`config.mk`:
```
export PLATFORM = asap7
export DESIGN_NAME = syncn_decoder_mch_flat
export DESIGN_NICKNAME = d
export VERILOG_FILES = /design/src/rtl/syncn_decoder_mch_if.sv /design/src/rtl/syncn_decoder_mch.sv /design/src/flat_wrapper.sv
export SDC_FILE = /design/constraint.sdc
export NUM_CORES = 1
export LEC_CHECK = 0
export ABC_CLOCK_PERIOD_IN_PS = 220
export BUFFER_PORTS_ARGS = -buffer_cell BUFx2_ASAP7_75t_R
export CORE_MARGIN = 3
export CORE_UTILIZATION = 40
export CORNER = TC
export CTS_BUF_LIST = BUFx8_ASAP7_75t_R
export CTS_CLUSTER_DIAMETER = 15
export DETAILED_ROUTE_END_ITERATION = 6
export PLACE_DENSITY_LB_ADDON = 0.08
export RECOVER_POWER = 50
export SYNTH_ARGS = -nofsm -noshare
export SYNTH_HDL_FRONTEND = slang
export SYNTH_SLANG_ARGS = --single-unit
```
`constraint.sdc`:
```
# times in ps, capacitances in fF
create_clock -name clk -period 220 [get_ports clk]
set_clock_uncertainty 15 [all_clocks]
set_input_delay 11 -clock clk [delete_from_list [all_inputs] [get_ports clk]]
set_output_delay 11 -clock clk [all_outputs]
set_load 2 [all_outputs]
```
`src/rtl/syncn_decoder_mch_if.sv`:
```
// Link-control bus between the multi-channel SYNC~ decoder and the TX link FSM.
// Error-counter signals exist only when SYNCN_ERR_CNT_EN is defined.
interface syncn_decoder_mch_if #(
  parameter int NUM_CH    = 2,
  parameter int ERR_CNT_W = 8
);
  logic                        i_frame_tick;
  logic [NUM_CH-1:0]           i_sync_n;
  logic [NUM_CH-1:0]           o_sync_request;
  logic                        o_sync_req_any;
  logic [NUM_CH-1:0]           o_err_report;
  logic [NUM_CH-1:0]           o_sync_deassert;
`ifdef SYNCN_ERR_CNT_EN
  logic [NUM_CH*ERR_CNT_W-1:0] o_err_cnt;
  logic                        i_err_cnt_clr;
`endif

  modport master (
`ifdef SYNCN_ERR_CNT_EN
    output i_err_cnt_clr,
    input  o_err_cnt,
`endif
    output i_frame_tick,
    output i_sync_n,
    input  o_sync_request,
    input  o_sync_req_any,
    input  o_err_report,
    input  o_sync_deassert
  );

  modport slave (
`ifdef SYNCN_ERR_CNT_EN
    input  i_err_cnt_clr,
    output o_err_cnt,
`endif
    input  i_frame_tick,
    input  i_sync_n,
    output o_sync_request,
    output o_sync_req_any,
    output o_err_report,
    output o_sync_deassert
  );
endinterface

```
`src/rtl/syncn_decoder_mch.sv`:
```
// Multi-channel JESD204B SYNC~ decoder: synchronise, deglitch and classify low pulses by frame length.
// Optional per-channel saturating error counters are enabled by defining SYNCN_ERR_CNT_EN.
module syncn_decoder_mch #(
  parameter int NUM_CH          = 2,
  parameter int SYNC_REQ_FRAMES = 5,
  parameter int ERR_MIN_FRAMES  = 1,
  parameter int ERR_MAX_FRAMES  = 2,
  parameter int DEGLITCH        = 2,
  parameter int ERR_CNT_W       = 8
) (
  input  logic                 clk,
  input  logic                 rst_n,
  syncn_decoder_mch_if.slave   bus
);

  localparam int FC_W = $clog2(SYNC_REQ_FRAMES + 1);
  localparam int DG_W = $clog2(DEGLITCH + 1);

  localparam logic [FC_W-1:0] FC_MAX     = FC_W'(SYNC_REQ_FRAMES);
  localparam logic [FC_W-1:0] FC_ERR_MIN = FC_W'(ERR_MIN_FRAMES);
  localparam logic [FC_W-1:0] FC_ERR_MAX = FC_W'(ERR_MAX_FRAMES);
  localparam logic [DG_W-1:0] DG_LAST    = DG_W'(DEGLITCH - 1);

  typedef enum logic [1:0] {
    ST_HIGH = 2'd0,
    ST_LOW  = 2'd1,
    ST_REQ  = 2'd2
  } state_e;

  logic [NUM_CH-1:0] sync1_q, sync2_q;
  logic [NUM_CH-1:0] filt_q, filt_d;
  logic [DG_W-1:0]   dg_cnt_q [NUM_CH];
  logic [DG_W-1:0]   dg_cnt_d [NUM_CH];
  logic [FC_W-1:0]   frm_cnt_q [NUM_CH];
  logic [FC_W-1:0]   frm_cnt_d [NUM_CH];
  state_e            state_q [NUM_CH];
  state_e            state_d [NUM_CH];
  logic [NUM_CH-1:0] req_q, req_d;
  logic [NUM_CH-1:0] err_q, err_d;
  logic [NUM_CH-1:0] deas_q, deas_d;
  logic              req_any_q, req_any_d;

  // Filtered level flips only after DEGLITCH consecutive synchronised samples disagree with it.
  always_comb begin
    filt_d = filt_q;
    for (int c = 0; c < NUM_CH; c++) begin
      dg_cnt_d[c] = {DG_W{1'b0}};
      if (sync2_q[c] != filt_q[c]) begin
        if (dg_cnt_q[c] == DG_LAST) begin
          filt_d[c]   = sync2_q[c];
          dg_cnt_d[c] = {DG_W{1'b0}};
        end else begin
          dg_cnt_d[c] = dg_cnt_q[c] + DG_W'(1);
        end
      end else begin
        dg_cnt_d[c] = {DG_W{1'b0}};
      end
    end
  end

  // Per-channel pulse classifier; a rise in the same cycle as a tick is judged on the pre-tick count.
  always_comb begin
    for (int c = 0; c < NUM_CH; c++) begin
      state_d[c]   = state_q[c];
      frm_cnt_d[c] = frm_cnt_q[c];
      req_d[c]     = req_q[c];
      err_d[c]     = 1'b0;
      deas_d[c]    = 1'b0;
      case (state_q[c])
        ST_HIGH: begin
          req_d[c] = 1'b0;
          if (!filt_q[c]) begin
            state_d[c]   = ST_LOW;
            frm_cnt_d[c] = {FC_W{1'b0}};
          end else begin
            state_d[c]   = ST_HIGH;
          end
        end
        ST_LOW: begin
          req_d[c] = 1'b0;
          if (filt_q[c]) begin
            state_d[c] = ST_HIGH;
            err_d[c]   = (frm_cnt_q[c] >= FC_ERR_MIN) && (frm_cnt_q[c] <= FC_ERR_MAX);
          end else if (bus.i_frame_tick) begin
            if (frm_cnt_q[c] == FC_MAX) begin
              frm_cnt_d[c] = frm_cnt_q[c];
            end else begin
              frm_cnt_d[c] = frm_cnt_q[c] + FC_W'(1);
            end
            if ((frm_cnt_q[c] + FC_W'(1)) == FC_MAX) begin
              state_d[c] = ST_REQ;
              req_d[c]   = 1'b1;
            end else begin
              state_d[c] = ST_LOW;
            end
          end else begin
            state_d[c] = ST_LOW;
          end
        end
        ST_REQ: begin
          if (filt_q[c]) begin
            state_d[c] = ST_HIGH;
            req_d[c]   = 1'b0;
            deas_d[c]  = 1'b1;
          end else begin
            state_d[c] = ST_REQ;
            req_d[c]   = 1'b1;
          end
        end
        default: begin
          state_d[c]   = ST_HIGH;
          frm_cnt_d[c] = {FC_W{1'b0}};
          req_d[c]     = 1'b0;
        end
      endcase
    end
    req_any_d = |req_d;
  end

  // Synchroniser, deglitch, classifier state and registered outputs.
  always_ff @(posedge clk or negedge rst_n) begin
    if (!rst_n) begin
      sync1_q   <= {NUM_CH{1'b1}};
      sync2_q   <= {NUM_CH{1'b1}};
      filt_q    <= {NUM_CH{1'b1}};
      req_q     <= {NUM_CH{1'b0}};
      err_q     <= {NUM_CH{1'b0}};
      deas_q    <= {NUM_CH{1'b0}};
      req_any_q <= 1'b0;
      for (int c = 0; c < NUM_CH; c++) begin
        dg_cnt_q[c]  <= {DG_W{1'b0}};
        frm_cnt_q[c] <= {FC_W{1'b0}};
        state_q[c]   <= ST_HIGH;
      end
    end else begin
      sync1_q   <= bus.i_sync_n;
      sync2_q   <= sync1_q;
      filt_q    <= filt_d;
      req_q     <= req_d;
      err_q     <= err_d;
      deas_q    <= deas_d;
      req_any_q <= req_any_d;
      for (int c = 0; c < NUM_CH; c++) begin
        dg_cnt_q[c]  <= dg_cnt_d[c];
        frm_cnt_q[c] <= frm_cnt_d[c];
        state_q[c]   <= state_d[c];
      end
    end
  end

  assign bus.o_sync_request  = req_q;
  assign bus.o_sync_req_any  = req_any_q;
  assign bus.o_err_report    = err_q;
  assign bus.o_sync_deassert = deas_q;

`ifdef SYNCN_ERR_CNT_EN
  logic [ERR_CNT_W-1:0]        ecnt_q [NUM_CH];
  logic [ERR_CNT_W-1:0]        ecnt_d [NUM_CH];
  logic [NUM_CH*ERR_CNT_W-1:0] ecnt_flat_s;

  // Counts follow the visible report pulse; clear beats a coincident increment.
  always_comb begin
    ecnt_flat_s = {(NUM_CH*ERR_CNT_W){1'b0}};
    for (int c = 0; c < NUM_CH; c++) begin
      if (bus.i_err_cnt_clr) begin
        ecnt_d[c] = {ERR_CNT_W{1'b0}};
      end else if (err_q[c] && (ecnt_q[c] != {ERR_CNT_W{1'b1}})) begin
        ecnt_d[c] = ecnt_q[c] + ERR_CNT_W'(1);
      end else begin
        ecnt_d[c] = ecnt_q[c];
      end
      ecnt_flat_s[c*ERR_CNT_W +: ERR_CNT_W] = ecnt_q[c];
    end
  end

  // Error counter registers.
  always_ff @(posedge clk or negedge rst_n) begin
    if (!rst_n) begin
      for (int c = 0; c < NUM_CH; c++) begin
        ecnt_q[c] <= {ERR_CNT_W{1'b0}};
      end
    end else begin
      for (int c = 0; c < NUM_CH; c++) begin
        ecnt_q[c] <= ecnt_d[c];
      end
    end
  end

  assign bus.o_err_cnt = ecnt_flat_s;
`endif

endmodule

```
`src/flat_wrapper.sv`:
```
// flat-port wrapper written by rule: the top's interface ports become plain ports
module syncn_decoder_mch_flat 
#(
  parameter int NUM_CH          = 2,
  parameter int SYNC_REQ_FRAMES = 5,
  parameter int ERR_MIN_FRAMES  = 1,
  parameter int ERR_MAX_FRAMES  = 2,
  parameter int DEGLITCH        = 2,
  parameter int ERR_CNT_W       = 8
)
  (clk, rst_n, bus_i_frame_tick, bus_i_sync_n, bus_o_sync_request, bus_o_sync_req_any, bus_o_err_report, bus_o_sync_deassert);
  syncn_decoder_mch_if #(.NUM_CH(NUM_CH), .ERR_CNT_W(ERR_CNT_W)) bus_i ();
  input  logic clk;
  input  logic rst_n;
  input wire logic [$bits(bus_i.i_frame_tick)-1:0] bus_i_frame_tick;
  input wire logic [$bits(bus_i.i_sync_n)-1:0] bus_i_sync_n;
  output wire logic [$bits(bus_i.o_sync_request)-1:0] bus_o_sync_request;
  output wire logic [$bits(bus_i.o_sync_req_any)-1:0] bus_o_sync_req_any;
  output wire logic [$bits(bus_i.o_err_report)-1:0] bus_o_err_report;
  output wire logic [$bits(bus_i.o_sync_deassert)-1:0] bus_o_sync_deassert;
  assign bus_i.i_frame_tick = bus_i_frame_tick;
  assign bus_i.i_sync_n = bus_i_sync_n;
  assign bus_o_sync_request = bus_i.o_sync_request;
  assign bus_o_sync_req_any = bus_i.o_sync_req_any;
  assign bus_o_err_report = bus_i.o_err_report;
  assign bus_o_sync_deassert = bus_i.o_sync_deassert;
  syncn_decoder_mch #(.NUM_CH(NUM_CH), .SYNC_REQ_FRAMES(SYNC_REQ_FRAMES), .ERR_MIN_FRAMES(ERR_MIN_FRAMES), .ERR_MAX_FRAMES(ERR_MAX_FRAMES), .DEGLITCH(DEGLITCH), .ERR_CNT_W(ERR_CNT_W)) u_core (.clk(clk), .rst_n(rst_n), .bus(bus_i));
endmodule
```
`asap7_excerpts/config.mk`:
```
# Some lines of asap7/config.mk
# The design's config.mk overrides what is set with ?=.
export DONT_USE_CELLS          = *x1p*_ASAP7* *xp*_ASAP7*
export DONT_USE_CELLS          += SDF* ICG*
export MIN_ROUTING_LAYER       ?= M2
export MIN_CLK_ROUTING_LAYER   ?= M4
export MAX_ROUTING_LAYER       ?= M7
```
`asap7_excerpts/tech.lef`:
```
# Some lines of asap7/lef/asap7_tech_1x_201209.lef
LAYER M2
  TYPE ROUTING ;
  DIRECTION HORIZONTAL ;
  WIDTH 0.018 ;
  PITCH 0.045 0.036 ;
END M2
LAYER M3
  TYPE ROUTING ;
  DIRECTION VERTICAL ;
  PITCH 0.036 ;
  WIDTH 0.018 ;
END M3
LAYER M4
  TYPE ROUTING ;
  DIRECTION HORIZONTAL ;
  PITCH 0.048 ;
  WIDTH 0.024 ;
END M4
LAYER M5
  TYPE ROUTING ;
  DIRECTION VERTICAL ;
  PITCH 0.048 ;
  WIDTH 0.024 ;
END M5
LAYER M6
  TYPE ROUTING ;
  DIRECTION HORIZONTAL ;
  PITCH 0.064 ;
  WIDTH 0.032 ;
END M6
LAYER M7
  TYPE ROUTING ;
  DIRECTION VERTICAL ;
  PITCH 0.064 ;
  WIDTH 0.032 ;
  TYPE ROUTING ;
  DIRECTION VERTICAL ;
END M7
# Some lines of asap7/lef/asap7sc7p5t_28_R_1x_220121a.lef
SITE asap7sc7p5t
  CLASS CORE ;
  SIZE 0.054 BY 0.270 ;
END asap7sc7p5t
```
`asap7_excerpts/setRC.tcl`:
```
# Some lines of asap7/setRC.tcl
# Resistance in kohm and capacitance in fF, per um of wire. Final timing uses extracted values instead.
set_layer_rc -layer M2 -resistance 4.62311E-02 -capacitance 1.84542E-01
set_layer_rc -layer M3 -resistance 3.63251E-02 -capacitance 1.53955E-01
set_layer_rc -layer M4 -resistance 2.03083E-02 -capacitance 1.89434E-01
set_layer_rc -layer M5 -resistance 1.93005E-02 -capacitance 1.71593E-01
set_layer_rc -layer M6 -resistance 1.18619E-02 -capacitance 1.76146E-01
set_layer_rc -layer M7 -resistance 1.25311E-02 -capacitance 1.47030E-01
set_wire_rc -signal -resistance 3.23151E-02 -capacitance 1.73323E-01
set_wire_rc -clock -resistance 5.13971E-02 -capacitance 1.44549E-01
```
`asap7_excerpts/cells.lib`:
```
/* Parts of the Liberty data used for synthesis and timing (excerpt, values as in the source).
   Cells: for some kinds of gate, the type with the most instances after synthesis (run 1). Some
   cells of the worst setup path after layout (run 1) are included. Some of that path's arcs have
   their delay table, in full. Where several tables fit an arc's edges, the slowest sets its delay;
   tables that set no delay on this path are left out. Units and nominal conditions, the same in
   each file, are given once. Everything else is left out. */
/* asap7/lib/NLDM/asap7sc7p5t_INVBUF_RVT_TT_nldm_220122.lib.gz */
library (asap7sc7p5t_INVBUF_RVT_TT_nldm_211120) {
  delay_model : table_lookup;
  capacitive_load_unit (1,ff);
  leakage_power_unit : "1pW";
  time_unit : "1ps";
  voltage_unit : "1V";
  nom_temperature : 25;
  nom_voltage : 0.7;
  operating_conditions (PVT_0P7V_25C) {
    process : 1;
    temperature : 25;
    voltage : 0.7;
  }
  cell (INVx1_ASAP7_75t_R) {
    area : 0.04374;
    leakage_power () {
      value : 51.1588;
    }
    pin (Y) {
      direction : output;
      function : "!A";
    }
    pin (A) {
      direction : input;
      capacitance : 0.619928;
    }
  }
}
/* asap7/lib/NLDM/asap7sc7p5t_OA_RVT_TT_nldm_211120.lib.gz */
library (asap7sc7p5t_OA_RVT_TT_nldm_211120) {
  lu_table_template (delay_template_7x7_x1) {
    variable_1 : input_net_transition;
    variable_2 : total_output_net_capacitance;
  }
  cell (OA211x2_ASAP7_75t_R) {
    area : 0.11664;
    pin (Y) {
      direction : output;
      function : "(A1 * B * C) + (A2 * B * C)";
      timing () {
        related_pin : "C";
        timing_sense : positive_unate;
        timing_type : combinational;
        when : "(A1 * A2 * B)";
        cell_fall (delay_template_7x7_x1) {
          index_1 ("5, 10, 20, 40, 80, 160, 320");
          index_2 ("1.44, 2.88, 5.76, 11.52, 23.04, 46.08, 92.16");
          values ( \
            "37.0058, 41.0607, 47.5157, 58.1901, 77.7215, 115.512, 190.652", \
            "38.6479, 42.7264, 49.1665, 59.8445, 79.4002, 117.215, 192.336", \
            "42.104, 46.1781, 52.5883, 63.3702, 82.926, 120.724, 195.861", \
            "49.774, 53.8421, 60.2916, 71.0875, 90.6308, 128.458, 203.58", \
            "64.0913, 68.2256, 74.6866, 85.4773, 104.973, 142.811, 217.838", \
            "86.499, 91.0953, 98.195, 109.334, 129.061, 166.855, 241.953", \
            "118.42, 123.889, 131.769, 143.737, 163.894, 201.632, 276.585" \
          );
        }
      }
    }
    pin (A1) {
      direction : input;
      capacitance : 0.488092;
    }
    pin (A2) {
      direction : input;
      capacitance : 0.516908;
    }
    pin (B) {
      direction : input;
      capacitance : 0.393812;
    }
    pin (C) {
      direction : input;
      capacitance : 0.404454;
    }
  }
}
/* asap7/lib/NLDM/asap7sc7p5t_SEQ_RVT_TT_nldm_220123.lib */
library (asap7sc7p5t_SEQ_RVT_TT_nldm_220123) {
  lu_table_template (delay_template_7x7) {
    variable_1 : input_net_transition;
    variable_2 : total_output_net_capacitance;
  }
  cell (DFFASRHQNx1_ASAP7_75t_R) {
    area : 0.37908;
    leakage_power () {
      value : 288.555;
    }
    pin (QN) {
      direction : output;
      function : "IQN";
      timing () {
        related_pin : "CLK";
        timing_sense : non_unate;
        timing_type : rising_edge;
        cell_fall (delay_template_7x7) {
          index_1 ("5, 10, 20, 40, 80, 160, 320");
          index_2 ("0.72, 1.44, 2.88, 5.76, 11.52, 23.04, 46.08");
          values ( \
            "52.3163, 58.133, 67.2161, 80.6453, 102.26, 141.037, 216.121", \
            "54.0278, 59.8579, 68.9454, 82.3745, 103.994, 142.767, 217.848", \
            "57.3852, 63.2169, 72.3062, 85.7377, 107.359, 146.133, 221.215", \
            "63.0432, 68.8819, 77.9739, 91.4094, 113.046, 151.79, 226.828", \
            "71.2421, 77.1001, 86.1947, 99.6339, 121.274, 160.028, 235.072", \
            "82.509, 88.3227, 97.4044, 110.844, 132.466, 171.227, 246.26", \
            "97.6352, 103.419, 112.47, 125.896, 147.549, 186.348, 261.403" \
          );
        }
      }
    }
    pin (CLK) {
      direction : input;
      capacitance : 0.462899;
    }
    pin (D) {
      direction : input;
      capacitance : 0.561679;
    }
    pin (RESETN) {
      direction : input;
      capacitance : 0.73979;
    }
    pin (SETN) {
      direction : input;
      capacitance : 1.07945;
    }
    ff (IQN,IQNN) {
      clear : "!SETN";
      clocked_on : "CLK";
      next_state : "!D";
      preset : "!RESETN";
    }
  }
}
/* asap7/lib/NLDM/asap7sc7p5t_SIMPLE_RVT_TT_nldm_211120.lib.gz */
library (asap7sc7p5t_SIMPLE_RVT_TT_nldm_211120) {
  lu_table_template (delay_template_7x7_x1) {
    variable_1 : input_net_transition;
    variable_2 : total_output_net_capacitance;
  }
  cell (AND3x1_ASAP7_75t_R) {
    area : 0.08748;
    leakage_power () {
      value : 100.76;
    }
    pin (Y) {
      direction : output;
      function : "(A * B * C)";
    }
    pin (A) {
      direction : input;
      capacitance : 0.589755;
    }
    pin (B) {
      direction : input;
      capacitance : 0.553015;
    }
    pin (C) {
      direction : input;
      capacitance : 0.55229;
    }
  }
  cell (AND4x1_ASAP7_75t_R) {
    area : 0.10206;
    pin (Y) {
      direction : output;
      function : "(A * B * C * D)";
      timing () {
        related_pin : "A";
        timing_sense : positive_unate;
        timing_type : combinational;
        cell_fall (delay_template_7x7_x1) {
          index_1 ("5, 10, 20, 40, 80, 160, 320");
          index_2 ("0.72, 1.44, 2.88, 5.76, 11.52, 23.04, 46.08");
          values ( \
            "14.0248, 16.6808, 21.5421, 30.9538, 49.6513, 86.9643, 161.563", \
            "15.8828, 18.5594, 23.438, 32.8381, 51.5241, 88.8373, 163.44", \
            "19.2464, 21.9244, 26.8142, 36.2193, 54.9126, 92.2369, 166.827", \
            "23.9069, 26.7609, 31.7755, 41.256, 59.9244, 97.2911, 171.897", \
            "30.2835, 33.293, 38.4223, 47.998, 66.8123, 104.035, 178.616", \
            "38.323, 41.6614, 47.0789, 56.7233, 75.4265, 112.893, 187.542", \
            "48.457, 52.3113, 58.2418, 68.2766, 86.9692, 124.333, 199.146" \
          );
        }
      }
    }
    pin (A) {
      direction : input;
      capacitance : 0.59462;
    }
    pin (B) {
      direction : input;
      capacitance : 0.552521;
    }
    pin (C) {
      direction : input;
      capacitance : 0.549304;
    }
    pin (D) {
      direction : input;
      capacitance : 0.567779;
    }
  }
  cell (NOR2x1_ASAP7_75t_R) {
    area : 0.08748;
    leakage_power () {
      value : 82.0628;
    }
    pin (Y) {
      direction : output;
      function : "(!A * !B)";
    }
    pin (A) {
      direction : input;
      capacitance : 1.00136;
    }
    pin (B) {
      direction : input;
      capacitance : 1.01718;
    }
  }
}
```
**Word level (Yosys, flattened, before mapping)**

Index checks and enable logic that the tools add are counted.

- Word-level logic and storage cells: 97
- Input port bits: 5
- Register bits: 27

- Equality and inequality tests: 20
- Reduce and logical (&&, ||, !) cells: 9
- Add/subtract/negate cells: 4
- Bitwise operators: 2
- Mux-type cells: 44
- $lt $le $gt $ge: 4

Operators with widths:

| operator | count |
|---|---|
| 2-bit two-way mux | 12 |
| 3-bit two-way mux | 8 |
| 1-bit two-way mux | 18 |
| 3-bit one-hot mux with 3 select lines | 2 |
| 2-bit inequality test (second input constant) | 8 |
| 3-bit equality test (second input constant) | 4 |
| 2-bit one-hot mux with 3 select lines | 2 |
| 5-bit AND reduction | 2 |
| 2-bit by 1-bit equality test with 1-bit output (second input constant) | 4 |
| 3-bit by 1-bit adder with 3-bit output (second input constant) | 2 |
| 3-bit by 1-bit greater-or-equal comparator with 1-bit output (second input constant) | 2 |
| 3-bit by 2-bit <= comparator with 1-bit output (second input constant) | 2 |
| 2-bit by 1-bit adder with 2-bit output (second input constant) | 2 |
| 2-bit equality test (second input constant) | 2 |
| 2-bit logical NOT | 2 |
| 1-bit one-hot mux with 2 select lines | 2 |
| 2-bit AND reduction | 2 |
| 1-bit logical AND | 2 |
| 1-bit inequality test | 2 |
| 1-bit inverter | 2 |
| 2-bit OR reduction | 1 |

**Longest topological paths before layout**

Gate-level depths: netlist (run 1).

- Depth after elaboration: 7
- Gate-level depth with buffers: 6
- Gate-level depth less buffers: 4

**Least setup slack after synthesis (run 1)**

Ideal clock, no wire load.

- Kind: flip-flop to flip-flop
- Start point: reg u_core.filt_q[0]
- End point: reg u_core.frm_cnt_q[4] (netlist name)
- Cell stages (with the launch flop): 6
- Data arrival time: 213.4 ps
- Library setup time: 8.5 ps
- Path slack: -16.9 ps
- Period minus slack after synthesis: 236.9 ps
- Cells stage by stage: DFFASRHQNx1 -> OA211x2 -> BUFx6f -> AND4x1 -> OR3x1 -> OA211x2

- Word-level cells in the longest chain between the ends: 2
- Elaborated cells between the ends (all ways): 3
- Those cells by class: eq/ne (2); reduce/logical (1)

Ends and longest elaborated chain:

| element | RTL line | source |
|---|---|---|
| start: declaration | syncn_decoder_mch.sv:31 | `logic [NUM_CH-1:0] filt_q, filt_d;` |
| start signal: assignment | syncn_decoder_mch.sv:125 | `filt_q <= {NUM_CH{1'b1}};` |
| start signal: assignment | syncn_decoder_mch.sv:138 | `filt_q <= filt_d;` |
| 2-bit inequality test (no line) | - |  |
| 5-bit AND reduction (no line) * | - |  |
| end signal: indexed assignment | syncn_decoder_mch.sv:132 | `frm_cnt_q[c] <= {FC_W{1'b0}};` |
| end signal: indexed assignment | syncn_decoder_mch.sv:145 | `frm_cnt_q[c] <= frm_cnt_d[c];` |
| end: declaration | syncn_decoder_mch.sv:34 | `logic [FC_W-1:0] frm_cnt_q [NUM_CH];` |

Every way passes the cells marked *; elsewhere a longest branch is shown, timed or not.
A chain may end at the register's enable or synchronous reset.

**Final worst setup path (run 1)**

Ends and elaborated chain as after synthesis.

**Cells and area after synthesis (run 1), for the excerpt's cell types**

Cells by type:

| cell type | count | area of all instances (µm²) |
|---|---|---|
| DFFASRHQNx1 | 25 | 9.477 |
| INVx1 | 23 | 1.006 |
| AND3x1 | 11 | 0.962 |
| NOR2x1 | 8 | 0.700 |
| OA211x2 | 6 | 0.700 |
| AND4x1 | 2 | 0.204 |
| other types (15) | 45 | 4.943 |
| all cells | 120 | 17.992 |

**Worst setup path after layout (run 1), arc by arc**

With extracted wires. A load is pins plus wire; the timer also models wire resistance, so a delay can differ from the table's value at that load.

- Kind: flip-flop to flip-flop
- Clock arrival at the launching flip-flop: 46.0 ps

Arcs:

| cell type | pins | edge in and out | wire delay to the input (ps) | input transition (ps) | fanout | output load (fF) | arc delay (ps) |
|---|---|---|---|---|---|---|---|
| DFFASRHQNx1 | CLK->QN | rise->fall | 0.0 | 17.9 | 2 | 1.31 | 61.4 |
| OA211x2 | C->Y | fall->fall | 0.1 | 26.3 | 5 | 4.25 | 51.5 |
| AND4x1 | A->Y | fall->fall | 0.4 | 25.9 | 1 | 0.89 | 21.2 |
| OR3x1 | B->Y | fall->fall | 0.1 | 10.6 | 1 | 0.60 | 28.1 |
| OA211x2 | B->Y | fall->fall | 0.1 | 11.0 | 1 | 0.93 | 35.7 |

- Data arrival time: 244.7 ps
- Required time: 245.6 ps
- Path slack: 0.8 ps

==> results of run 1 <==
state kept, by name (all words and copies together) (netlist names):
| register | count |
|---|---|
| u_core.bus.o_sync_request | 1 |
| u_core.sync2_q | 2 |
| u_core.frm_cnt_q | 6 |
| u_core.bus.o_err_report | 2 |
| u_core.bus.o_sync_req_any | 1 |
| u_core.dg_cnt_q | 4 |
| u_core.bus.o_sync_deassert | 2 |
| u_core.state_q | 3 |
| u_core.sync1_q | 2 |
| u_core.filt_q | 2 |
per-layer routing:
layer	vias to the layer above	part of all wire
M7	-	0
M3	54	0.47
M6	0	0
M4	5	0.098
M5	0	0.0063
M1	492	-
M2	702	0.42
where the power goes:
group / switching [mW] / leakage [nW] / internal, mW / total, mW
sequential: 0.0336 / 4.04 / 0.157 / 0.191
combinational: 0.115 / 11.5 / 0.149 / 0.265
clock: 0.0424 / 0.767 / 0.0478 / 0.0902
cells by family (layout without fill, tap and decap cells):
group | Yosys count | count (layout) | share of synthesized area
XOR/XNOR | 4 | 4 | 0.0357
buffers and inverters | 30 | 68 | 0.0924
flip-flops | 25 | 25 | 0.527
AO/OA/AOI/OAI | 22 | 22 | 0.142
AND/OR/NAND/NOR | 38 | 38 | 0.201
other | 1 | 25 | 0.00243
cell type report:
type	instances	area, sq um	share of cell area
clock buffer	3	0.525	0.0222
clock inverter	1	0.0583	0.00247
inverter	23	1.04	0.0438
multi-input combinational	64	6.81	0.288
sequential	25	9.48	0.401
tap	46	1.34	0.0568
tie	25	1.09	0.0463
timing repair buffer	41	3.30	0.139
path summary, 6_finish.rpt:
path	endpoint	start	cells past startpoint	slack, ps
min in group clk	u_core.frm_cnt_q[2]$_DFFE_PN0P_	bus_i_frame_tick	4	14
setup reg to reg	u_core.frm_cnt_q[4]$_DFFE_PN0P_	u_core.filt_q[0]$_DFFE_PN1P_	4	0.8
max in group asynchronous	u_core.filt_q[1]$_DFFE_PN1P_	rst_n	5	122
hold / removal	u_core.frm_cnt_q[2]$_DFFE_PN0P_	rst_n	5	9
hold reg to reg	u_core.sync2_q[0]$_DFF_PN1_	u_core.sync1_q[0]$_DFF_PN1_	1	32
setup / recovery	u_core.frm_cnt_q[4]$_DFFE_PN0P_	u_core.filt_q[0]$_DFFE_PN1P_	4	0.8
timing repair:
item,CTS,global route
hold buffers,12,0
setup endpoints to repair,0,4
resized for setup,0,2
endpoints found under the hold margin,18,0
setup buffers,0,1
per-stage QoR:
step                      worst slack [ps]  area, sq um
final                                0.813         23.6
after global routing                 -1.75         23.6
after CTS                            0.751         23.5
after detailed placement              2.89         22.0
after global placement                6.74         22.0
after floorplan                      -14.8         19.1
worst reg2reg max path: stages, from the launching register on:
cell	delay, ps
DFFASRHQNx1	61
OA211x2	52
AND4x1	22
OR3x1	28
OA211x2	36
cells in the mapped netlist:
master and n:
AO21x1 2, AO211x2 1, AND4x1 2, OA21x2 7, NOR2x1 8, INVx1 23, XOR2x2 4, DFFASRHQNx1 25
AO32x1 1, OA211x2 6, OAI21x1 4, BUFx2 5, BUFx6f 2, OR2x2 2, TIEHIx1 1, OR3x1 3
AND2x2 6, AND5x1 4, NOR3x1 2, AND3x1 11, AO221x1 1
==> impl_metrics.ini, run 1 <==
[clocking]
clock_path_buffers = 2
clk_latency_ps = 46
cts_tree = done
clock_sink_count = 25
clock_tree.root_cell = BUFx8
cts_made_buffers = 3
path_clk_slew_ps = 18
cts-htree-levels = 1

[global_route]
m2_usage = 0.0561
grt_max_degree = 17
grtUsagem4 = 0.0119
top_usage_layer = M2
overflow = 0
grt_pass1_wl_um = 537
grtUsagem3 = 0.0453
track_usage = 0.0245
grt_pass1_vias = 1188

[outcome]
status = completed

[yosys]
yosysTopAreaCell = DFFASRHQNx1
ys_warn_count = 1
yosysTopAreaCellShare = 0.527
syn_avg_cell_area_sq_um = 0.150
synth-seq-cells = 25
syn-instance-count = 120
syn-cell-area_sq_um = 18.0
ys_seq_area_frac = 0.527
synthDistinctLibCells = 21
synthTopCellsByArea = DFFASRHQNx1 53%, INVx1 5.6%, AND3x1 5.3%

[run]
max-cap-violations = 0

[worst_setup_path]
cp_top_family = compound AO/OA/AOI/OAI gates
cp-end-kind = flip-flop
worst_path_most_repeated_cell = OA211x2
path_class = flip-flop to flip-flop
slowest_delay_ps = 61
critical_path.max_fanout = 5
crit_required_ps = 246
arrival_ps = 245
critPathSlowestCell = DFFASRHQNx1
path_cells = OA211x2, AND4x1, OR3x1, OA211x2
cp-start-kind = flip-flop
crit_buf_inv = 0

[timing]
tns_ps = 0
hold_viol = 0
clock.fmax_ghz = 4.56
slew_viol_final = 0
rsz0062_at_grt = true
period_minus_slack_ps = 219
setup_viol = 0
finalCritPeriodShare = 0.996
tightest_slew_ps = 80.7
timing.hold.ws_ps = 9.23
relSlewSlack = 0.748

[pwr]
power.density_nw_per_um2 = 23100
power_mw = 0.546
power_leakage_nw = 16.3
ir_worst_vdd_v = 0.00730

[layout]
syn2layout_area_growth_pct = 31.4
fillCellCount = 216
drive_gt1_frac = 0.401
final_cell_mix = 25 x DFFASRHQNx1, 25 x TIEHIx1, 24 x BUFx2, 21 x INVx1, 16 x BUFx3
final_net_count = 188
post_layout_nonfiller_instances = 228
n_antenna_cell = 0
final_util = 0.573

[detailed_routing]
wl_m2_um = 133
dr_wl_m3_um = 149
drc_errors = 0
vias = 1253
drtAntennaViolNets = 0
drt_pass1_iterations = 2
wl_per_cell_um = 1.39
routed_wl_um = 316
wl_m4_um = 31
routed_via_density = 5.50
drt_iter0_drc = 26

[placed_design]
dp_hpwl_um = 249
io_buffer_count = 11
post-place-cells = 211
gp_congestion = 0.500

[floorplanning]
rows = 23
die_x_um = 12.7
design.core.area_sq_um = 41.2
die_area_sq_um = 161
fp.dieH_um = 12.7
io_pins = 12
initial_utilization = 0.436

[hold_path]
worstHoldPathType = primary input to asynchronous set/reset pin
Power figures use the tool's default switching activity.
==> run 2, diff against run 1 <==
- ABC_AREA: not set -> 1
==> run 2 against run 1 <==
Cell area increased by 6.6%. Worst hold slack got worse by 8.7 ps. Clock power increased by 2%. Largest power group unchanged. Sequential power increased by 13%. Via count increased by 0.80%. Routed wire length increased by 4.1%. Critical endpoint is now u_core.frm_cnt_q[2]$_DFFE_PN0P_. Total power increased by 33%.
==> impl_metrics.ini, run 2 <==
[worst_setup_path]
cp-start-kind = flip-flop
path_cells = INVx2, NAND2x1, AND2x2, NOR2x1, NOR2x1, NOR2x2
arrival_ps = 233
crit_required_ps = 237
slowest_delay_ps = 77
critical_path.max_fanout = 3
critPathSlowestCell = DFFASRHQNx1
timing.rr.start = u_core.frm_cnt_q[1]$_DFFE_PN0P_
cp-startpoint = u_core.frm_cnt_q[1]$_DFFE_PN0P_
cp-end-kind = flip-flop
cp_top_family = simple AND/OR/NAND/NOR gates
path_class = flip-flop to flip-flop
worst_path_most_repeated_cell = NOR2x1
crit_buf_inv = 1

[yosys]
synth-seq-cells = 25
ys_warn_count = 1
syn-cell-area_sq_um = 19.1
synthFlopType = DFFASRHQNx1
synthTopCellsByArea = DFFASRHQNx1 50%, NOR2x1 11%, NAND2x1 7.3%
yosysTopAreaCell = DFFASRHQNx1
yosysTopAreaCellShare = 0.496
syn_avg_cell_area_sq_um = 0.141
synth_commonest_cells = 25 x DFFASRHQNx1, 24 x NOR2x1, 21 x INVx1
ys_async_sr_fraction = 1.00
synth_most_common_cell = DFFASRHQNx1
syn-instance-count = 136
synthDistinctLibCells = 20
ys_seq_area_frac = 0.496

[outcome]
status = completed

[clocking]
cts_resized = 0
cts-htree-levels = 1
cts_made_buffers = 3
cts_tree = done
clock_sink_count = 25
clock_path_buffers = 2
path_clk_slew_ps = 19
clk_latency_ps = 46
clock_tree.root_cell = BUFx8

[detailed_routing]
wl_m2_um = 135
routed_wl_um = 329
routed_via_density = 5.09
drtAntennaViolNets = 0
wl_m4_um = 25
wl_per_cell_um = 1.33
routed.top_layer = M5
drc_errors = 0
vias = 1263
dr_wl_m3_um = 162
drt_iter0_drc = 39
drt_pass1_iterations = 2

[layout]
n_antenna_cell = 0
seqCellArea_sq_um = 9.48
fin_area_sq_um = 25.2
fillCellCount = 242
multi_input_area_sq_um = 7.93
largestRegisters = u_core.frm_cnt_q x6, u_core.dg_cnt_q x4, u_core.state_q x3
final_cell_mix = 25 x BUFx2, 25 x DFFASRHQNx1, 25 x TIEHIx1, 24 x NOR2x1, 21 x INVx1
drive_gt1_frac = 0.315
final_util = 0.567
largest_register_ffs = 6
top_register = u_core.frm_cnt_q
final_net_count = 206
syn2layout_area_growth_pct = 31.8

[timing]
tns_ps = 0
hold_viol = 0
timing.final.ws_setup_ps = 3.91
finalCritPeriodShare = 0.982
slew_viol_final = 0
clock.fmax_ghz = 4.63
tightest_slew_ps = 86.3
period_minus_slack_ps = 216
setup_viol = 0
relSlewSlack = 0.730

[hold_path]
worstHoldStart = bus_i_frame_tick
worstHoldPathType = primary input to flip-flop

[global_route]
track_usage = 0.0262
grt_max_degree = 20
grt_pass1_vias = 1179
grt_pass1_wl_um = 562
overflow = 0

[floorplanning]
initial_utilization = 0.430
die_x_um = 12.9
fp.dieH_um = 12.9
rows = 24
die_area_sq_um = 167
io_pins = 12
design.core.area_sq_um = 44.4

[run]
max-cap-violations = 0

[placed_design]
dpl-instance-area_sq_um = 22.9
dp_slack_ps = 0.351
dp_hpwl_um = 244
io_buffer_count = 11
gp_congestion = 0.480

[pwr]
power_leakage_nw = 16.5
ir_worst_vdd_v = 0.00534
power_mw = 0.725
power.density_nw_per_um2 = 28800
-- run 2: cell count changes after synthesis, sizes merged, moves of 5 or more --
cell / change
NOR2: +20
NAND2: +18
AOI21: +6
INV: +5
OA211: -6
OA21: -7
-- run 2: power breakdown --
| part | switching, mW | total, mW | internal [mW] |
|---|---|---|---|
| combinational | 0.233 | 0.417 | 0.185 |
| clock | 0.0439 | 0.0918 | 0.0479 |
| sequential | 0.0387 | 0.216 | 0.177 |
-- run 2: worst reg2reg max path: stages, from the launching register on --
cell,delay (ps)
DFFASRHQNx1,77
INVx2,25
NAND2x1,18
AND2x2,25
NOR2x1,12
NOR2x1,17
NOR2x2,12
-- run 2: area by class of cell --
cell class                      instances  share of cell area
Clock buffer                            3              0.0208
Clock inverter                          1             0.00231
Inverter                               28              0.0567
Multi-Input combinational cell         79               0.315
Sequential cell                        25               0.376
Tap cell                               48              0.0556
Tie cell                               25              0.0434
Timing Repair Buffer                   39               0.130
-- run 2: logic make-up (layout without fill, tap and decap cells) --
family / after synthesis / count (layout) / share of synthesized area
buffers and inverters: 31 / 71 / 0.0870
DFF: 25 / 25 / 0.496
and+or+nand+nor: 62 / 62 / 0.306
other: 1 / 25 / 0.00229
AOI/OAI and AO/OA: 14 / 14 / 0.0839
xor gates and xnor gates: 3 / 3 / 0.0252
-- run 2: routing by layer --
metal,vias up,GRT usage
M7,-,0
M2,713,0.0578
M6,0,0
M1,504,-
M3,38,0.0496
M5,0,0.00730
M4,8,0.0127
-- run 2: timing repair --
action,in CTS,in global routing
endpoints found under the hold margin,28,0
pin swaps,0,6
setup buffers,1,5
hold buffers,14,0
setup endpoints to repair,1,6
-- run 2: worst paths after layout --
check | slack, ps | cells past startpoint | end
max | 4 | 6 | u_core.frm_cnt_q[2]$_DFFE_PN0P_
max reg2reg | 4 | 6 | u_core.frm_cnt_q[2]$_DFFE_PN0P_
min | 0.5 | 5 | u_core.state_q[2]$_DFF_PN0_
min reg2reg | 33 | 1 | u_core.sync2_q[0]$_DFF_PN1_
min in group asynchronous | 13 | 5 | u_core.filt_q[1]$_DFFE_PN1P_
max in group asynchronous | 144 | 5 | u_core.state_q[3]$_DFF_PN0_
-- run 2: stage by stage --
step | hold WS [ps] | instances
2_1_floorplan | -30.7 | 160
3_3_place_gp | 1.64 | 224
3_5_place_dp | 1.56 | 224
4_1_cts | 0.662 | 243
5_1_grt | 3.33 | 248
6_report | 0.512 | 248
==> run 3, diff against run 2 <==
- ABC_AREA: 1 -> 0
- CORE_MARGIN: 3 -> 2.5
- CORE_UTILIZATION: 40 -> 45
==> run 3 against run 2 <==
Cell area is 7.4% lower. Utilization rose by 6.0 points. Combinational power fell by 39%. Via count is 0.32% higher. Largest power group unchanged.
==> impl_metrics.ini, run 3 (synthesis results as in run 1) <==
[outcome]
status = completed

[global_route]
grtUsagem4 = 0.0160
overflow = 0
grtUsagem3 = 0.0584
top_usage_layer = M2
grt_pass1_vias = 1129
track_usage = 0.0316
m2_usage = 0.0710
grt_pass1_wl_um = 519
grt_max_degree = 21

[detailed_routing]
vias = 1267
routed_via_density = 5.66
routed_wl_um = 314
wl_per_cell_um = 1.40
drc_errors = 0
drtAntennaViolNets = 0
drt_pass1_iterations = 3
drt_iter0_drc = 28

[clocking]
cts-htree-levels = 1
clk_latency_ps = 46
cts_tree = done
clock_sink_count = 25
cts_resized = 0
path_clk_slew_ps = 18
clock_tree.root_cell = BUFx8
clock_path_buffers = 2
cts_made_buffers = 3

[hold_path]
worstHoldStart = bus_i_sync_n[0]
worstHoldPathType = primary input to flip-flop
hold_depth = 4
holdPathEnd = u_core.sync1_q[0]$_DFF_PN1_

[worst_setup_path]
reg2reg_to = u_core.frm_cnt_q[4]$_DFFE_PN0P_
crit_required_ps = 247
timing.rr.start = u_core.filt_q[0]$_DFFE_PN1P_
critical_path.max_fanout = 6
rrSetupSlack_ps = 4
cp-end-kind = flip-flop
r2r_cells = 4
arrival_ps = 243
cp-start-kind = flip-flop
path_class = flip-flop to flip-flop

[timing]
clock.fmax_ghz = 4.62
slew_viol_final = 0
finalCritPeriodShare = 0.984
hold_viol = 0
rsz0062_at_grt = true
tightest_slew_ps = 88.8
relSlewSlack = 0.723
period_minus_slack_ps = 216
setup_viol = 0
timing.hold.ws_ps = 0.851

[layout]
top_register = u_core.frm_cnt_q
drive_gt1_frac = 0.378
final_net_count = 186
multi_input_area_sq_um = 6.81
final_cell_mix = 25 x DFFASRHQNx1, 25 x TIEHIx1, 24 x INVx1, 22 x BUFx2, 17 x BUFx3
syn2layout_area_growth_pct = 29.7
post_layout_nonfiller_instances = 224
fillCellCount = 202
largest_register_ffs = 6
n_antenna_cell = 0
seqCellArea_sq_um = 9.48
largestRegisters = u_core.frm_cnt_q x6, u_core.dg_cnt_q x4, u_core.state_q x3
final_util = 0.627

[pwr]
ir_worst_vdd_v = 0.00705
power_leakage_nw = 16.0
power_mw = 0.536
power.density_nw_per_um2 = 23000

[floorplanning]
die_x_um = 11.3
design.core.area_sq_um = 37.2
io_pins = 12
initial_utilization = 0.484
rows = 22
fp.dieH_um = 11.3
die_area_sq_um = 128

[placed_design]
post-place-cells = 208
io_buffer_count = 11
gp_congestion = 0.484
dp_hpwl_um = 227

[run]
max-cap-violations = 0
[run 3: cell count changes in the layout (fill, tap and decap cells not counted), moves of 4 or more]
cell | previous run | this run
NOR2x1 | 24 | 8
AND5x1 | 0 | 4
BUFx6f | 4 | 0
NOR2x2 | 4 | 0
OA21x2 | 0 | 7
NAND2x1 | 16 | 0
OA211x2 | 0 | 6
BUFx3 | 10 | 17
AOI21x1 | 6 | 0
INVx2 | 5 | 0
[run 3: what timing repair did]
action                                  CTS  global route
endpoints found under the setup margin    1             2
hold endpoints to repair                 27             0
cloned                                    0             0
hold buffers                             11             0
pin swaps                                 0             5
setup buffers                             1             0
[run 3: stage by stage]
step	worst slack, ps	setup TNS, ps	cell area, sq um
after CTS	1.55	0	23.3
after global routing	-2.20	-2.92	23.3
after global placement	5.40	0	21.9
final	3.59	0	23.3
after detailed placement	2.12	0	21.9
after floorplan	-14.8	-37.9	19.1
[run 3: worst max-delay path by stage]
stage	to	slack (ps)	from
after global routing	u_core.frm_cnt_q[4]$_DFFE_PN0P_	-2	u_core.filt_q[0]$_DFFE_PN1P_
after detailed placement	u_core.frm_cnt_q[4]$_DFFE_PN0P_	2	u_core.state_q[3]$_DFF_PN0_
final	u_core.frm_cnt_q[4]$_DFFE_PN0P_	4	u_core.filt_q[0]$_DFFE_PN1P_
after floorplan	u_core.frm_cnt_q[4]$_DFFE_PN0P_	-15	u_core.filt_q[0]$_DFFE_PN1P_
after global placement	u_core.frm_cnt_q[4]$_DFFE_PN0P_	5	u_core.state_q[3]$_DFF_PN0_
after CTS	u_core.frm_cnt_q[4]$_DFFE_PN0P_	2	u_core.state_q[3]$_DFF_PN0_
[run 3: area by class of cell]
cell class,instances,area share
flip-flops and latches,25,0.406
inverters,23,0.0431
tie cells,25,0.0469
clock buffers,3,0.0225
repair buffers,39,0.133
clock inverters,1,0.00188
well taps,44,0.0550
multi-input cells,64,0.292
[run 3: routing by layer]
| metal | up-vias | wire (um) |
|---|---|---|
| M3 | 72 | 153 |
| M7 | - | 0 |
| M4 | 6 | 37 |
| M5 | 0 | 4 |
| M2 | 701 | 117 |
| M1 | 488 | - |
| M6 | 0 | 0 |
[run 3: power by group]
group | total, mW | switching (mW) | leakage [nW] | internal (mW)
registers | 0.193 | 0.0359 | 4.04 | 0.158
logic | 0.255 | 0.111 | 11.2 | 0.143
clock network | 0.0876 | 0.0401 | 0.742 | 0.0475
[run 3: critical path, cell delays in order (launching register included)]
cell and delay [ps]:
DFFASRHQNx1 60, OA211x2 53, AND4x1 23, OR3x1 27, OA211x2 35
